--- config.mk ---
export PLATFORM = asap7
export DESIGN_NAME = piso_serializer
export DESIGN_NICKNAME = d
export VERILOG_FILES = /design/src/rtl/piso_serializer.sv
export SDC_FILE = /design/constraint.sdc
export NUM_CORES = 1
export LEC_CHECK = 0
export BUFFER_PORTS_ARGS = -buffer_cell BUFx2_ASAP7_75t_R
export CELL_PAD_IN_SITES_DETAIL_PLACEMENT = 1
export CELL_PAD_IN_SITES_GLOBAL_PLACEMENT = 1
export CORE_MARGIN = 3
export CORE_UTILIZATION = 40
export CORNER = TC
export DETAILED_ROUTE_END_ITERATION = 10
export GPL_TIMING_DRIVEN = 0
export PLACE_DENSITY_LB_ADDON = 0.1
export SETUP_SLACK_MARGIN = 15.0
export SLEW_MARGIN = 20
export SYNTH_ARGS = -nofsm -noshare
export SYNTH_HDL_FRONTEND = slang
export SYNTH_SLANG_ARGS = --single-unit
--- constraint.sdc ---
# times in ps, capacitances in fF
create_clock -name clk -period 495 [get_ports clk]
set_input_delay 99 -clock clk [delete_from_list [all_inputs] [get_ports clk]]
set_output_delay 99 -clock clk [all_outputs]
set_load 1 [all_outputs]
--- src/rtl/piso_serializer.sv ---
// -----------------------------------------------------------------------------
// piso_serializer
//   Parallel-in/serial-out shift register with a valid/ready load handshake.
//   A WIDTH-bit word is captured from the adder datapath and emitted one bit
//   per shift_en cycle, MSB- or LSB-first. Provides a remaining-bit count,
//   busy/done status, a synchronous flush, and gap-free back-to-back loading
//   (a new word may be accepted on the same cycle the last bit is shifted).
//
// Ports
//   clk         in   1      clock, all state updates on posedge
//   rst_n       in   1      asynchronous active-low reset
//   load_valid  in   1      load_data is valid
//   load_ready  out  1      a load is accepted this cycle if load_valid=1
//   load_data   in   WIDTH  parallel word to serialise
//   shift_en    in   1      advance one bit (ignored when idle)
//   flush       in   1      synchronous abort of the current word
//   ser_out     out  1      current serial bit (0 when idle)
//   ser_valid   out  1      ser_out carries a payload bit (same as busy)
//   busy        out  1      word in flight
//   bits_left   out  CW     bits not yet shifted out
//   done        out  1      one-cycle pulse after the last bit of a word
// -----------------------------------------------------------------------------
module piso_serializer #(
  parameter int unsigned WIDTH     = 4,
  parameter bit          MSB_FIRST = 1'b1,
  parameter bit          FILL_BIT  = 1'b0,
  localparam int unsigned CW       = $clog2(WIDTH + 1)
) (
  input  logic             clk,
  input  logic             rst_n,
  input  logic             load_valid,
  output logic             load_ready,
  input  logic [WIDTH-1:0] load_data,
  input  logic             shift_en,
  input  logic             flush,
  output logic             ser_out,
  output logic             ser_valid,
  output logic             busy,
  output logic [CW-1:0]    bits_left,
  output logic             done
);

  // Bit position that faces the serial output.
  localparam int unsigned OUT_IDX = MSB_FIRST ? (WIDTH - 1) : 0;

  typedef enum logic {
    IDLE  = 1'b0,
    SHIFT = 1'b1
  } state_e;

  state_e           state_q, state_d;
  logic [WIDTH-1:0] shreg_q, shreg_d;
  logic [CW-1:0]    bits_left_q, bits_left_d;
  logic             done_q, done_d;

  logic             busy_s;
  logic             last_shift_s;
  logic             accept_s;

  // Move the word one place toward the output end, back-filling with FILL_BIT.
  function automatic logic [WIDTH-1:0] shift_word(input logic [WIDTH-1:0] w);
    if (MSB_FIRST) begin
      return {w[WIDTH-2:0], FILL_BIT};
    end else begin
      return {FILL_BIT, w[WIDTH-1:1]};
    end
  endfunction

  assign busy_s = (state_q == SHIFT);

  // Handshake: a new word can enter when idle or when the final bit leaves.
  always_comb begin
    last_shift_s = busy_s & shift_en & (bits_left_q == CW'(1)) & ~flush;
    load_ready   = ~flush & (~busy_s | last_shift_s);
    accept_s     = load_valid & load_ready;
  end

  // Next-state logic; flush overrides both shifting and loading.
  always_comb begin
    state_d     = state_q;
    shreg_d     = shreg_q;
    bits_left_d = bits_left_q;
    done_d      = 1'b0;
    if (flush) begin
      state_d     = IDLE;
      shreg_d     = '0;
      bits_left_d = '0;
    end else begin
      case (state_q)
        IDLE: begin
          if (accept_s) begin
            state_d     = SHIFT;
            shreg_d     = load_data;
            bits_left_d = CW'(WIDTH);
          end else begin
            state_d = IDLE;
          end
        end
        SHIFT: begin
          if (accept_s) begin
            // Only reachable on the last shift: hand straight over to the next word.
            state_d     = SHIFT;
            shreg_d     = load_data;
            bits_left_d = CW'(WIDTH);
            done_d      = 1'b1;
          end else if (last_shift_s) begin
            state_d     = IDLE;
            shreg_d     = shift_word(shreg_q);
            bits_left_d = '0;
            done_d      = 1'b1;
          end else if (shift_en) begin
            shreg_d     = shift_word(shreg_q);
            bits_left_d = bits_left_q - CW'(1);
          end else begin
            state_d = SHIFT;
          end
        end
        default: begin
          state_d     = IDLE;
          shreg_d     = '0;
          bits_left_d = '0;
        end
      endcase
    end
  end

  // State registers with asynchronous reset.
  always_ff @(posedge clk or negedge rst_n) begin
    if (!rst_n) begin
      state_q     <= IDLE;
      shreg_q     <= '0;
      bits_left_q <= '0;
      done_q      <= 1'b0;
    end else begin
      state_q     <= state_d;
      shreg_q     <= shreg_d;
      bits_left_q <= bits_left_d;
      done_q      <= done_d;
    end
  end

  assign busy      = busy_s;
  assign ser_valid = busy_s;
  assign ser_out   = busy_s & shreg_q[OUT_IDX];
  assign bits_left = bits_left_q;
  assign done      = done_q;

endmodule

==> results of run 1 <==
-- where the power goes --
part | switching [mW] | internal [mW]
Sequential | 0.00140 | 0.0162
Clock | 0.00680 | 0.00814
Combinational | 0.00732 | 0.00682
-- area by class of cell --
| type | count | share of cell area, % |
|---|---|---|
| tie cells | 9 | 3.47 |
| multi-input cells | 40 | 37.7 |
| clock buffers | 4 | 2.57 |
| plain buffers | 5 | 4.11 |
| repair buffers | 14 | 8.99 |
| flip-flops and latches | 9 | 30.0 |
| well taps | 32 | 8.22 |
| inverters | 12 | 4.88 |
-- layer usage --
| metal | share of wire (%) | vias to the layer above | routed length (um) |
|---|---|---|---|
| M1 | - | 272 | - |
| M2 | 33 | 379 | 69 |
| M3 | 46 | 32 | 94 |
| M4 | 15 | 12 | 30 |
| M5 | 5.3 | 0 | 11 |
| M6 | 0 | 0 | 0 |
| M7 | 0 | - | 0 |
-- metrics by stage --
stage	total power [mW]	std cells	setup WS [ps]	area [um^2]	util [%]
detailed placement	0.0322	121	178	11.1	55.2
global route	0.0486	125	158	11.4	56.6
floorplan	0.0282	75	202	9.11	-
global placement	0.0320	121	179	11.1	55.2
finish	0.0467	125	166	11.4	56.6
CTS	0.0470	125	165	11.4	56.6
-- worst max-delay path: cells and delay by family, from the launching register on --
kind / cells / cell delay, ps
buf+inv: 2 / 47
flops: 1 / 81
simple gates: 3 / 62
-- sequential cells by signal, summed over array words and instances (netlist names) --
name,cells
shreg_q,4
done,1
busy,1
bits_left,3
-- cell usage after synthesis --
master,instances,area share [%]
AO211x2,1,2.7
AOI21x1,1,1.3
OA21x2,3,3.5
AND2x2,2,2.0
AO22x1,1,1.5
XNOR2x2,1,1.8
AND3x1,6,6.0
NAND2x1,5,5.0
BUFx3,2,2.0
OR5x1,2,2.7
DFFASRHQNx1,9,39
INVx1,10,5.0
TIEHIx1,1,0.50
AO21x1,2,2.0
OA211x2,1,1.3
INVx2,2,1.3
OR3x1,2,2.0
AND5x1,4,5.3
NOR2x1,5,5.0
AO221x2,3,5.5
OR2x4,1,1.3
BUFx6f,1,1.7
BUFx2,2,1.7
-- worst min-delay path by stage --
| stage | depth (start not counted) | slack (ps) | to | from |
|---|---|---|---|---|
| after floorplan | 2 | 68 | shreg_q[0] | shreg_q[0] |
| after global placement | 2 | 72 | shreg_q[0] | shreg_q[0] |
| after detailed placement | 2 | 72 | shreg_q[0] | shreg_q[0] |
| after CTS | 1 | 56 | shreg_q[3] | rst_n |
| after global routing | 1 | 55 | bits_left[1] | rst_n |
| final | 1 | 57 | shreg_q[3] | rst_n |
-- cells by family (layout without fill, tap and decap cells) --
family	count (synthesis)	after routing	synth area share (%)
buffers and inverters	17	35	11.6
DFF	9	9	38.9
xor gates and xnor gates	1	1	1.83
AOI/OAI and AO/OA	12	12	17.8
other	1	9	0.499
and+or+nand+nor	27	27	29.3
==> impl_summary.txt, run 1 <==
----------------------------------------------------
[Final layout]
  Area occupied by multi-input gates ... 4.29 um^2
  Area growth syn-to-layout ... 29.6%
  Leading cell types in the layout, fill and taps excluded ... BUFx2 (20), INVx1 (10), DFFASRHQNx1 (9), TIEHIx1 (9), AND3x1 (6)
  Most frequent standard cell in the layout excluding fill and tap cells ... BUFx2
  Share of cells above drive strength 1 ... 39.8%
  Nets ... 103
  Register area ... 3.41 um^2
  Antenna cells ... 0
  Fill cell count ... 161

[Global route]
  GRT Max-Usage Layer ... M2
  M3 capacity usage during global routing ... 3.92%
  First-pass GRT wire length ... 320 um
  Number of global-route vias before repair ... 682
  Overall track demand over capacity in global routing ... 2.24%
  Grt total ovfl ... 0
  Grt M2 use ... 4.14%
  Pin count of the biggest net entering global routing ... 12
  Grt M4 use ... 1.50%

[Logic synthesis]
  Avg Synthesized Cell Area ... 0.131 um^2
  Number of cells produced by synthesis ... 67
  Cell area after technology mapping ... 8.76 um^2
  Sequential cell area fraction in the yosys report ... 38.9%
  Number of different library cells in the post-synthesis netlist ... 23
  Number of warning messages in the yosys log ... 1
  Register bit count reported by yosys ... 9

[Min path]
  Worst Hold Class ... in -> async

[Floorplanning]
  Effective utilization at floorplan ... 43.7%
  # IOs ... 17
  Die footprint ... 114 um^2
  Die W ... 10.7 um
  Core outline area ... 20.1 um^2
  Die outline height ... 10.7 um
  Standard-cell rows ... 16

[Worst setup path]
  Cell seen most often among critical-path stages ... NOR2x1
  Worst Setup Start Kind ... register
  CP max stage cell ... DFFASRHQNx1
  Flop-to-flop setup slack ... 259 ps
  Largest fanout of any net on the critical path ... 6
  CP Capture Type ... output pin
  Cell-by-cell listing of the critical path ... INVx1, AND3x1, NOR2x1, NOR2x1, BUFx2
  Reg2reg end ... shreg_q[1]
  Depth of the worst register-to-register path ... 4
  Source of the worst register-to-register timing path ... bits_left[1]
  Data arrival time at the worst-slack endpoint ... 230 ps
  Worst stage delay on the critical path ... 81 ps
  Worst setup endpoint ... load_ready
  Setup crit start ... bits_left[0]
  Crit Path Category ... reg -> out
  Worst Path Required ... 396 ps

[STA]
  Number of hold violations in the final report ... 0
  Post-route minimum period ... 329 ps
  Post-Route Hold Slack ... 56.6 ps
  Relative max-transition margin ... 79.8%
  Slew Limit Fails ... 0
  Worst clock skew ... 1.81 ps
  Total setup violations reported at the end of the flow ... 0
  Share of the cycle needed by the critical path after routing ... 66.4%
  Measured slew at the worst slew-check pin ... 64.7 ps
  Achievable frequency ... 3.04 GHz
  Final total negative setup slack ... 0 ps
  Unrepaired setup endpoints after global routing ... no

[Detailed routing]
  Number of design-rule violations left by the first detailed-router iteration ... 33
  Routed wire length per instance ... 1.65 um
  Post-DR vias/cell ... 5.56
  Total Routed Length ... 206 um
  Antenna-violating nets left ... 0
  1st-pass router iterations ... 2
  Via Count ... 695
  Remaining design rule violation count ... 0

[Run]
  Maxcap violations ... 0

[CTS]
  Inserted Clock Buffers ... 3
  Clock net sink count ... 9
  Total of cells resized after clock tree synthesis ... 0
  Number of buffers added to fix hold violations after cts ... 0
  Clk root buf ... BUFx2
  Number of H-tree branching levels ... 1
  Post-CTS setup-driven buffer insertion count ... 0
  Clock-pin slew on the worst setup and hold paths ... 16 ps
  Clock latency on the worst-skew pair ... 38 ps
  Clock tree from TritonCTS ... done
  Worst-case clock buffer depth ... 2

[Power]
  P per Cell Area ... 4110 nW/um^2
  Maximum vdd ir drop ... 1250 uV
  Leakage power figure ... 7.23 nW

[Place]
  Detailed placer's ending HPWL ... 172 um
  Final GP Congestion ... 0.479
  Number of buffers inserted by port buffering ... 14

[Outcome]
  Run status ... complete, no violations

----------------------------------------------------
Note: power is estimated with default switching activity, not from simulation.
==> run 2: changes to the inputs <==
==> constraint.sdc (replaced) <==
# times in ps, capacitances in fF
create_clock -name clk -period 315 [get_ports clk]
set_input_delay 63 -clock clk [delete_from_list [all_inputs] [get_ports clk]]
set_output_delay 63 -clock clk [all_outputs]
set_load 1 [all_outputs]
==> impl_summary.txt, run 2 (same netlist as run 1, synthesis figures left out) <==
----------------------------------------------------
[Place]
  Number of buffers inserted by port buffering ... 14 (unchanged)
  Detailed placer's ending HPWL ... 172 um (unchanged)
  Cell area after placement ... 11.1 um^2 (unchanged)
  Final GP Congestion ... 0.479 (unchanged)
  Pre-CTS WS ... 65.5 ps (-113 ps)

[Detailed routing]
  Via Count ... 702 (+1.0%)
  Post-DR vias/cell ... 5.53 (-0.58%)
  1st-pass router iterations ... 2 (unchanged)
  Remaining design rule violation count ... 0 (unchanged)
  Total Routed Length ... 208 um (+0.97%)
  Antenna-violating nets left ... 0 (unchanged)
  Number of design-rule violations left by the first detailed-router iteration ... 43 (+30%)
  Routed wire length per instance ... 1.64 um (-0.62%)

[Worst setup path]
  Depth of the worst register-to-register path ... 4 (unchanged)
  CP max stage cell ... DFFASRHQNx1
  CP Capture Type ... output pin
  Largest fanout of any net on the critical path ... 6 (unchanged)
  Worst setup endpoint ... load_ready
  Worst stage delay on the critical path ... 82 ps (about the same)
  Worst Path Required ... 252 ps (-144 ps)
  Setup crit start ... bits_left[1]
  Reg2reg end ... shreg_q[1]
  Cell seen most often among critical-path stages ... NOR2x1
  Source of the worst register-to-register timing path ... bits_left[1]
  Number of stages on the worst setup path ... 5 (unchanged)
  Worst Setup Start Kind ... register
  Family with the most delay on the worst path ... simple AND/OR/NAND/NOR gates
  Data arrival time at the worst-slack endpoint ... 230 ps (about the same)
  Buffers and inverters on the worst path ... 1 (-1)
  Flop-to-flop setup slack ... 79 ps (-180 ps)
  Cell-by-cell listing of the critical path ... AND2x2, AND3x1, NOR2x1, NOR2x1, BUFx2
  Crit Path Category ... reg -> out

[STA]
  Slew Limit Fails ... 0 (unchanged)
  Achievable frequency ... 3.42 GHz
  Post-route minimum period ... 293 ps
  Final total negative setup slack ... 0 ps (unchanged)
  Setup ws final ... 22.3 ps (-144 ps)
  Unrepaired setup endpoints after global routing ... no
  Relative max-transition margin ... 79.8% (about the same)
  Total setup violations reported at the end of the flow ... 0 (unchanged)
  Measured slew at the worst slew-check pin ... 64.7 ps (-0.0178 ps)
  Worst clock skew ... 1.92 ps (+0.115 ps)
  Number of hold violations in the final report ... 0 (unchanged)
  Share of the cycle needed by the critical path after routing ... 92.9%

[Global route]
  Overall track demand over capacity in global routing ... 2.24% (unchanged)
  First-pass GRT wire length ... 320 um (unchanged)
  GRT Max-Usage Layer ... M2
  Pin count of the biggest net entering global routing ... 12 (unchanged)
  Grt M4 use ... 1.50% (unchanged)
  Grt M2 use ... 4.14% (unchanged)
  M3 capacity usage during global routing ... 3.92% (unchanged)
  Grt total ovfl ... 0 (unchanged)
  Number of global-route vias before repair ... 682 (unchanged)

[Final layout]
  Post-route core utilization ... 57.5% (+0.87 points)
  Register area ... 3.41 um^2 (unchanged)
  Nets ... 105 (+1.9%)
  Most frequent standard cell in the layout excluding fill and tap cells ... BUFx2
  Register with the most flip-flops ... shreg_q
  Antenna cells ... 0 (unchanged)
  Number of flip-flops in the largest register ... 4 (unchanged)
  Area occupied by multi-input gates ... 4.29 um^2 (unchanged)
  Fill cell count ... 161 (unchanged)
  Leading cell types in the layout, fill and taps excluded ... BUFx2 (20), INVx1 (10), DFFASRHQNx1 (9), TIEHIx1 (9), AND3x1 (6)
  Post-route standard cell area excluding fillers ... 11.5 um^2 (+1.5%)
  Share of cells above drive strength 1 ... 41.1% (+1.3 points)
  Area growth syn-to-layout ... 31.6%

[Power]
  Leakage power figure ... 7.58 nW (+4.8%)
  Combinational cell fraction of total power ... 31.1% (+0.8 points)
  Maximum vdd ir drop ... 1970 uV (+57%)
  Fraction of power spent switching nets ... 33.2% (-0.054 points)
  Clock power frac ... 31.8% (-0.2 points)
  Register share of total power ... 37.1% (-0.6 points)
  Post-route total power ... 0.0740 mW (+58%)
  P per Cell Area ... 6410 nW/um^2 (+56%)
  Reported net switching power ... 0.0245 mW (+58%)
  Internal ... 0.0494 mW (+59%)

[CTS]
  Worst-case clock buffer depth ... 2 (unchanged)
  Clk root buf ... BUFx2
  Inserted Clock Buffers ... 3 (unchanged)
  Clock-pin slew on the worst setup and hold paths ... 16 ps (about the same)
  Clock latency on the worst-skew pair ... 38 ps (about the same)
  Clock tree from TritonCTS ... done
  Total of cells resized after clock tree synthesis ... 0 (unchanged)
  Clock net sink count ... 9 (unchanged)
  Number of H-tree branching levels ... 1 (unchanged)

[Run]
  Maxcap violations ... 0 (unchanged)

[Floorplanning]
  Die W ... 10.7 um (unchanged)
  Die outline height ... 10.7 um (unchanged)
  Effective utilization at floorplan ... 43.7% (unchanged)
  # IOs ... 17 (unchanged)
  Die footprint ... 114 um^2 (unchanged)
  Standard-cell rows ... 16 (unchanged)
  Core outline area ... 20.1 um^2 (unchanged)

[Outcome]
  Run status ... complete, no violations

[Min path]
  Worst Hold Class ... in -> async

----------------------------------------------------
run 2: worst reg2reg max path: stages (launching register included):
cell,delay [ps]
DFFASRHQNx1,82
NAND2x1,15
OR5x1,60
NAND2x1,28
AO221x2,33
run 2: routing by layer:
layer	vias to the layer above	wire length [um]
M7	-	0
M6	0	0
M5	0	11
M4	12	30
M3	32	94
M2	382	71
M1	276	-
run 2: worst min-delay path by stage:
stage | from | endpoint | slack [ps] | depth (start not counted)
6_report | rst_n | shreg_q[3] | 21 | 1
5_1_grt | rst_n | bits_left[1] | 19 | 1
4_1_cts | rst_n | shreg_q[3] | 20 | 1
3_5_place_dp | rst_n | busy | 64 | 1
3_3_place_gp | rst_n | bits_left[0] | 64 | 1
2_1_floorplan | rst_n | bits_left[0] | 42 | 0
run 2: layout make-up:
cell class / instances / share of cell area, %
multi-input cells: 40 / 37.2
flip-flops and latches: 9 / 29.6
repair buffers: 16 / 10.4
well taps: 32 / 8.09
inverters: 12 / 4.80
plain buffers: 5 / 4.05
tie cells: 9 / 3.41
clock buffers: 4 / 2.53
run 2: power by group through the flow:
stage          clock, mW  sequential [mW]  combinational (mW)
2_1_floorplan          0           0.0279              0.0165
6_report          0.0235           0.0274              0.0230
5_1_grt           0.0250           0.0276              0.0243
4_1_cts           0.0238           0.0277              0.0224
3_3_place_gp           0           0.0281              0.0221
3_5_place_dp           0           0.0282              0.0224
run 2: metrics by stage:
stage,hold WS (ps),std cells
4_1_cts,20.4,125
5_1_grt,19.0,127
3_5_place_dp,64.1,121
2_1_floorplan,41.8,75
3_3_place_gp,64.0,121
6_report,20.7,127
run 2: what timing repair did:
item,CTS,global route
setup buffers,0,2
hold buffers,0,0
endpoints found under the setup margin,0,1
==> run 3: changes to the inputs <==
--- a/config.mk
+++ b/config.mk
@@ -13,7 +13,7 @@
 export CORNER = TC
 export DETAILED_ROUTE_END_ITERATION = 10
 export GPL_TIMING_DRIVEN = 0
-export PLACE_DENSITY_LB_ADDON = 0.1
+export PLACE_DENSITY_LB_ADDON = 0.05
 export SETUP_SLACK_MARGIN = 15.0
 export SLEW_MARGIN = 20
 export SYNTH_ARGS = -nofsm -noshare
==> impl_summary.txt, run 3 (same netlist as run 1, synthesis figures left out) <==
----------------------------------------------------
[Worst setup path]
  Flop-to-flop setup slack ... 78 ps (about the same)
  Crit Path Category ... reg -> out
  CP Capture Type ... output pin
  Depth of the worst register-to-register path ... 4 (unchanged)
  Largest fanout of any net on the critical path ... 6 (unchanged)
  Setup crit start ... bits_left[1]
  Reg2reg end ... shreg_q[1]
  Source of the worst register-to-register timing path ... bits_left[1]
  Worst Path Required ... 252 ps (about the same)
  Data arrival time at the worst-slack endpoint ... 230 ps (about the same)
  Worst Setup Start Kind ... register

[Final layout]
  Number of flip-flops in the largest register ... 4 (unchanged)
  Leading cell types in the layout, fill and taps excluded ... BUFx2 (20), INVx1 (10), DFFASRHQNx1 (9), TIEHIx1 (9), AND3x1 (6)
  Post-route standard cell area excluding fillers ... 11.4 um^2 (-1.5%)
  Share of cells above drive strength 1 ... 39.8% (-1.3 points)
  Post-route core utilization ... 56.6% (-0.87 points)
  Nets ... 103 (-1.9%)
  Register with the most flip-flops ... shreg_q
  Antenna cells ... 0 (unchanged)
  Area growth syn-to-layout ... 29.6%
  Most frequent standard cell in the layout excluding fill and tap cells ... BUFx2

[Run]
  Maxcap violations ... 0 (unchanged)

[Floorplanning]
  Effective utilization at floorplan ... 43.7% (unchanged)
  Die footprint ... 114 um^2 (unchanged)
  Die W ... 10.7 um (unchanged)
  # IOs ... 17 (unchanged)
  Die outline height ... 10.7 um (unchanged)
  Standard-cell rows ... 16 (unchanged)
  Core outline area ... 20.1 um^2 (unchanged)

[Global route]
  Grt total ovfl ... 0 (unchanged)
  First-pass GRT wire length ... 334 um (+4.4%)
  Number of global-route vias before repair ... 672 (-1.5%)
  Overall track demand over capacity in global routing ... 2.36% (+0.12 points)
  Pin count of the biggest net entering global routing ... 12 (unchanged)

[Place]
  Number of buffers inserted by port buffering ... 14 (unchanged)
  Pre-CTS WS ... 66.4 ps (+0.853 ps)
  Cell area after placement ... 11.1 um^2 (unchanged)
  Final GP Congestion ... 0.480 (+0.38%)
  Detailed placer's ending HPWL ... 175 um (+2.0%)

[STA]
  Worst clock skew ... 1.99 ps (+0.0692 ps)
  Measured slew at the worst slew-check pin ... 65.2 ps (+0.533 ps)
  Final total negative setup slack ... 0 ps (unchanged)
  Post-route minimum period ... 293 ps (+0.538 ps)
  Slew Limit Fails ... 0 (unchanged)
  Setup ws final ... 21.7 ps (-0.538 ps)
  Share of the cycle needed by the critical path after routing ... 93.1% (+0.17 points)
  Unrepaired setup endpoints after global routing ... no
  Relative max-transition margin ... 79.6% (-0.17 points)
  Achievable frequency ... 3.41 GHz (-0.18%)
  Total setup violations reported at the end of the flow ... 0 (unchanged)
  Number of hold violations in the final report ... 0 (unchanged)

[CTS]
  Clock-pin slew on the worst setup and hold paths ... 17 ps (about the same)
  Post-CTS setup-driven buffer insertion count ... 0 (unchanged)
  Clock tree from TritonCTS ... done
  Number of H-tree branching levels ... 1 (unchanged)
  Inserted Clock Buffers ... 3 (unchanged)
  Total of cells resized after clock tree synthesis ... 0 (unchanged)
  Clk root buf ... BUFx2
  Worst-case clock buffer depth ... 2 (unchanged)
  Number of buffers added to fix hold violations after cts ... 0 (unchanged)
  Clock latency on the worst-skew pair ... 38 ps (about the same)
  Clock net sink count ... 9 (unchanged)

[Power]
  Maximum vdd ir drop ... 1920 uV (-2.7%)
  Leakage power figure ... 7.23 nW (-4.6%)
  P per Cell Area ... 6480 nW/um^2 (+1.1%)

[Detailed routing]
  Post-DR vias/cell ... 5.25 (-5.1%)
  Antenna-violating nets left ... 0 (unchanged)
  Total Routed Length ... 209 um (+0.48%)
  Number of design-rule violations left by the first detailed-router iteration ... 30 (-30%)
  Routed wire length per instance ... 1.67 um (+2.1%)
  1st-pass router iterations ... 2 (unchanged)
  Via Count ... 656 (-6.6%)
  Remaining design rule violation count ... 0 (unchanged)

[Outcome]
  Run status ... complete, no violations

[Min path]
  Worst Hold Class ... in -> async

----------------------------------------------------
run 3: cell type report:
cell class              count  area [um^2]
multi-input cells          40         4.29
clock buffers               4        0.292
plain buffers               5        0.467
inverters                  12        0.554
repair buffers             14         1.02
well taps                  32        0.933
flip-flops and latches      9         3.41
tie cells                   9        0.394
fillers                   164         8.70
run 3: worst max-delay path by stage:
stage | endpoint | slack (ps)
after floorplan | load_ready | 94
after global placement | load_ready | 68
after detailed placement | load_ready | 66
after CTS | load_ready | 22
after global routing | load_ready | 15
final | load_ready | 22
run 3: worst max-delay path: stages (launching register included):
cell and delay [ps]:
DFFASRHQNx1 83, AND2x2 30, AND3x1 30, NOR2x1 16, NOR2x1 12, BUFx2 20
run 3: layer usage:
layer | vias to the layer above | global-route usage (%) | routed length, um
M1 | 272 | - | -
M2 | 342 | 4.45 | 73
M3 | 32 | 3.81 | 86
M4 | 10 | 1.78 | 32
M5 | 0 | 1.76 | 16
M6 | 0 | 0 | 0
M7 | - | 0 | 0
run 3: where the power goes:
| group | internal, mW | switching [mW] | total [mW] |
|---|---|---|---|
| clock | 0.0128 | 0.0109 | 0.0237 |
| sequential | 0.0254 | 0.00224 | 0.0277 |
| combinational | 0.0107 | 0.0115 | 0.0222 |
| total | 0.0490 | 0.0247 | 0.0736 |
run 3: through the flow:
step           hold slack, ps  total power [mW]  std cells
2_1_floorplan            41.8            0.0443         75
3_3_place_gp             64.0            0.0502        121
3_5_place_dp             64.1            0.0506        121
4_1_cts                  19.7            0.0743        125
5_1_grt                  18.4            0.0770        125
6_report                 20.2            0.0736        125
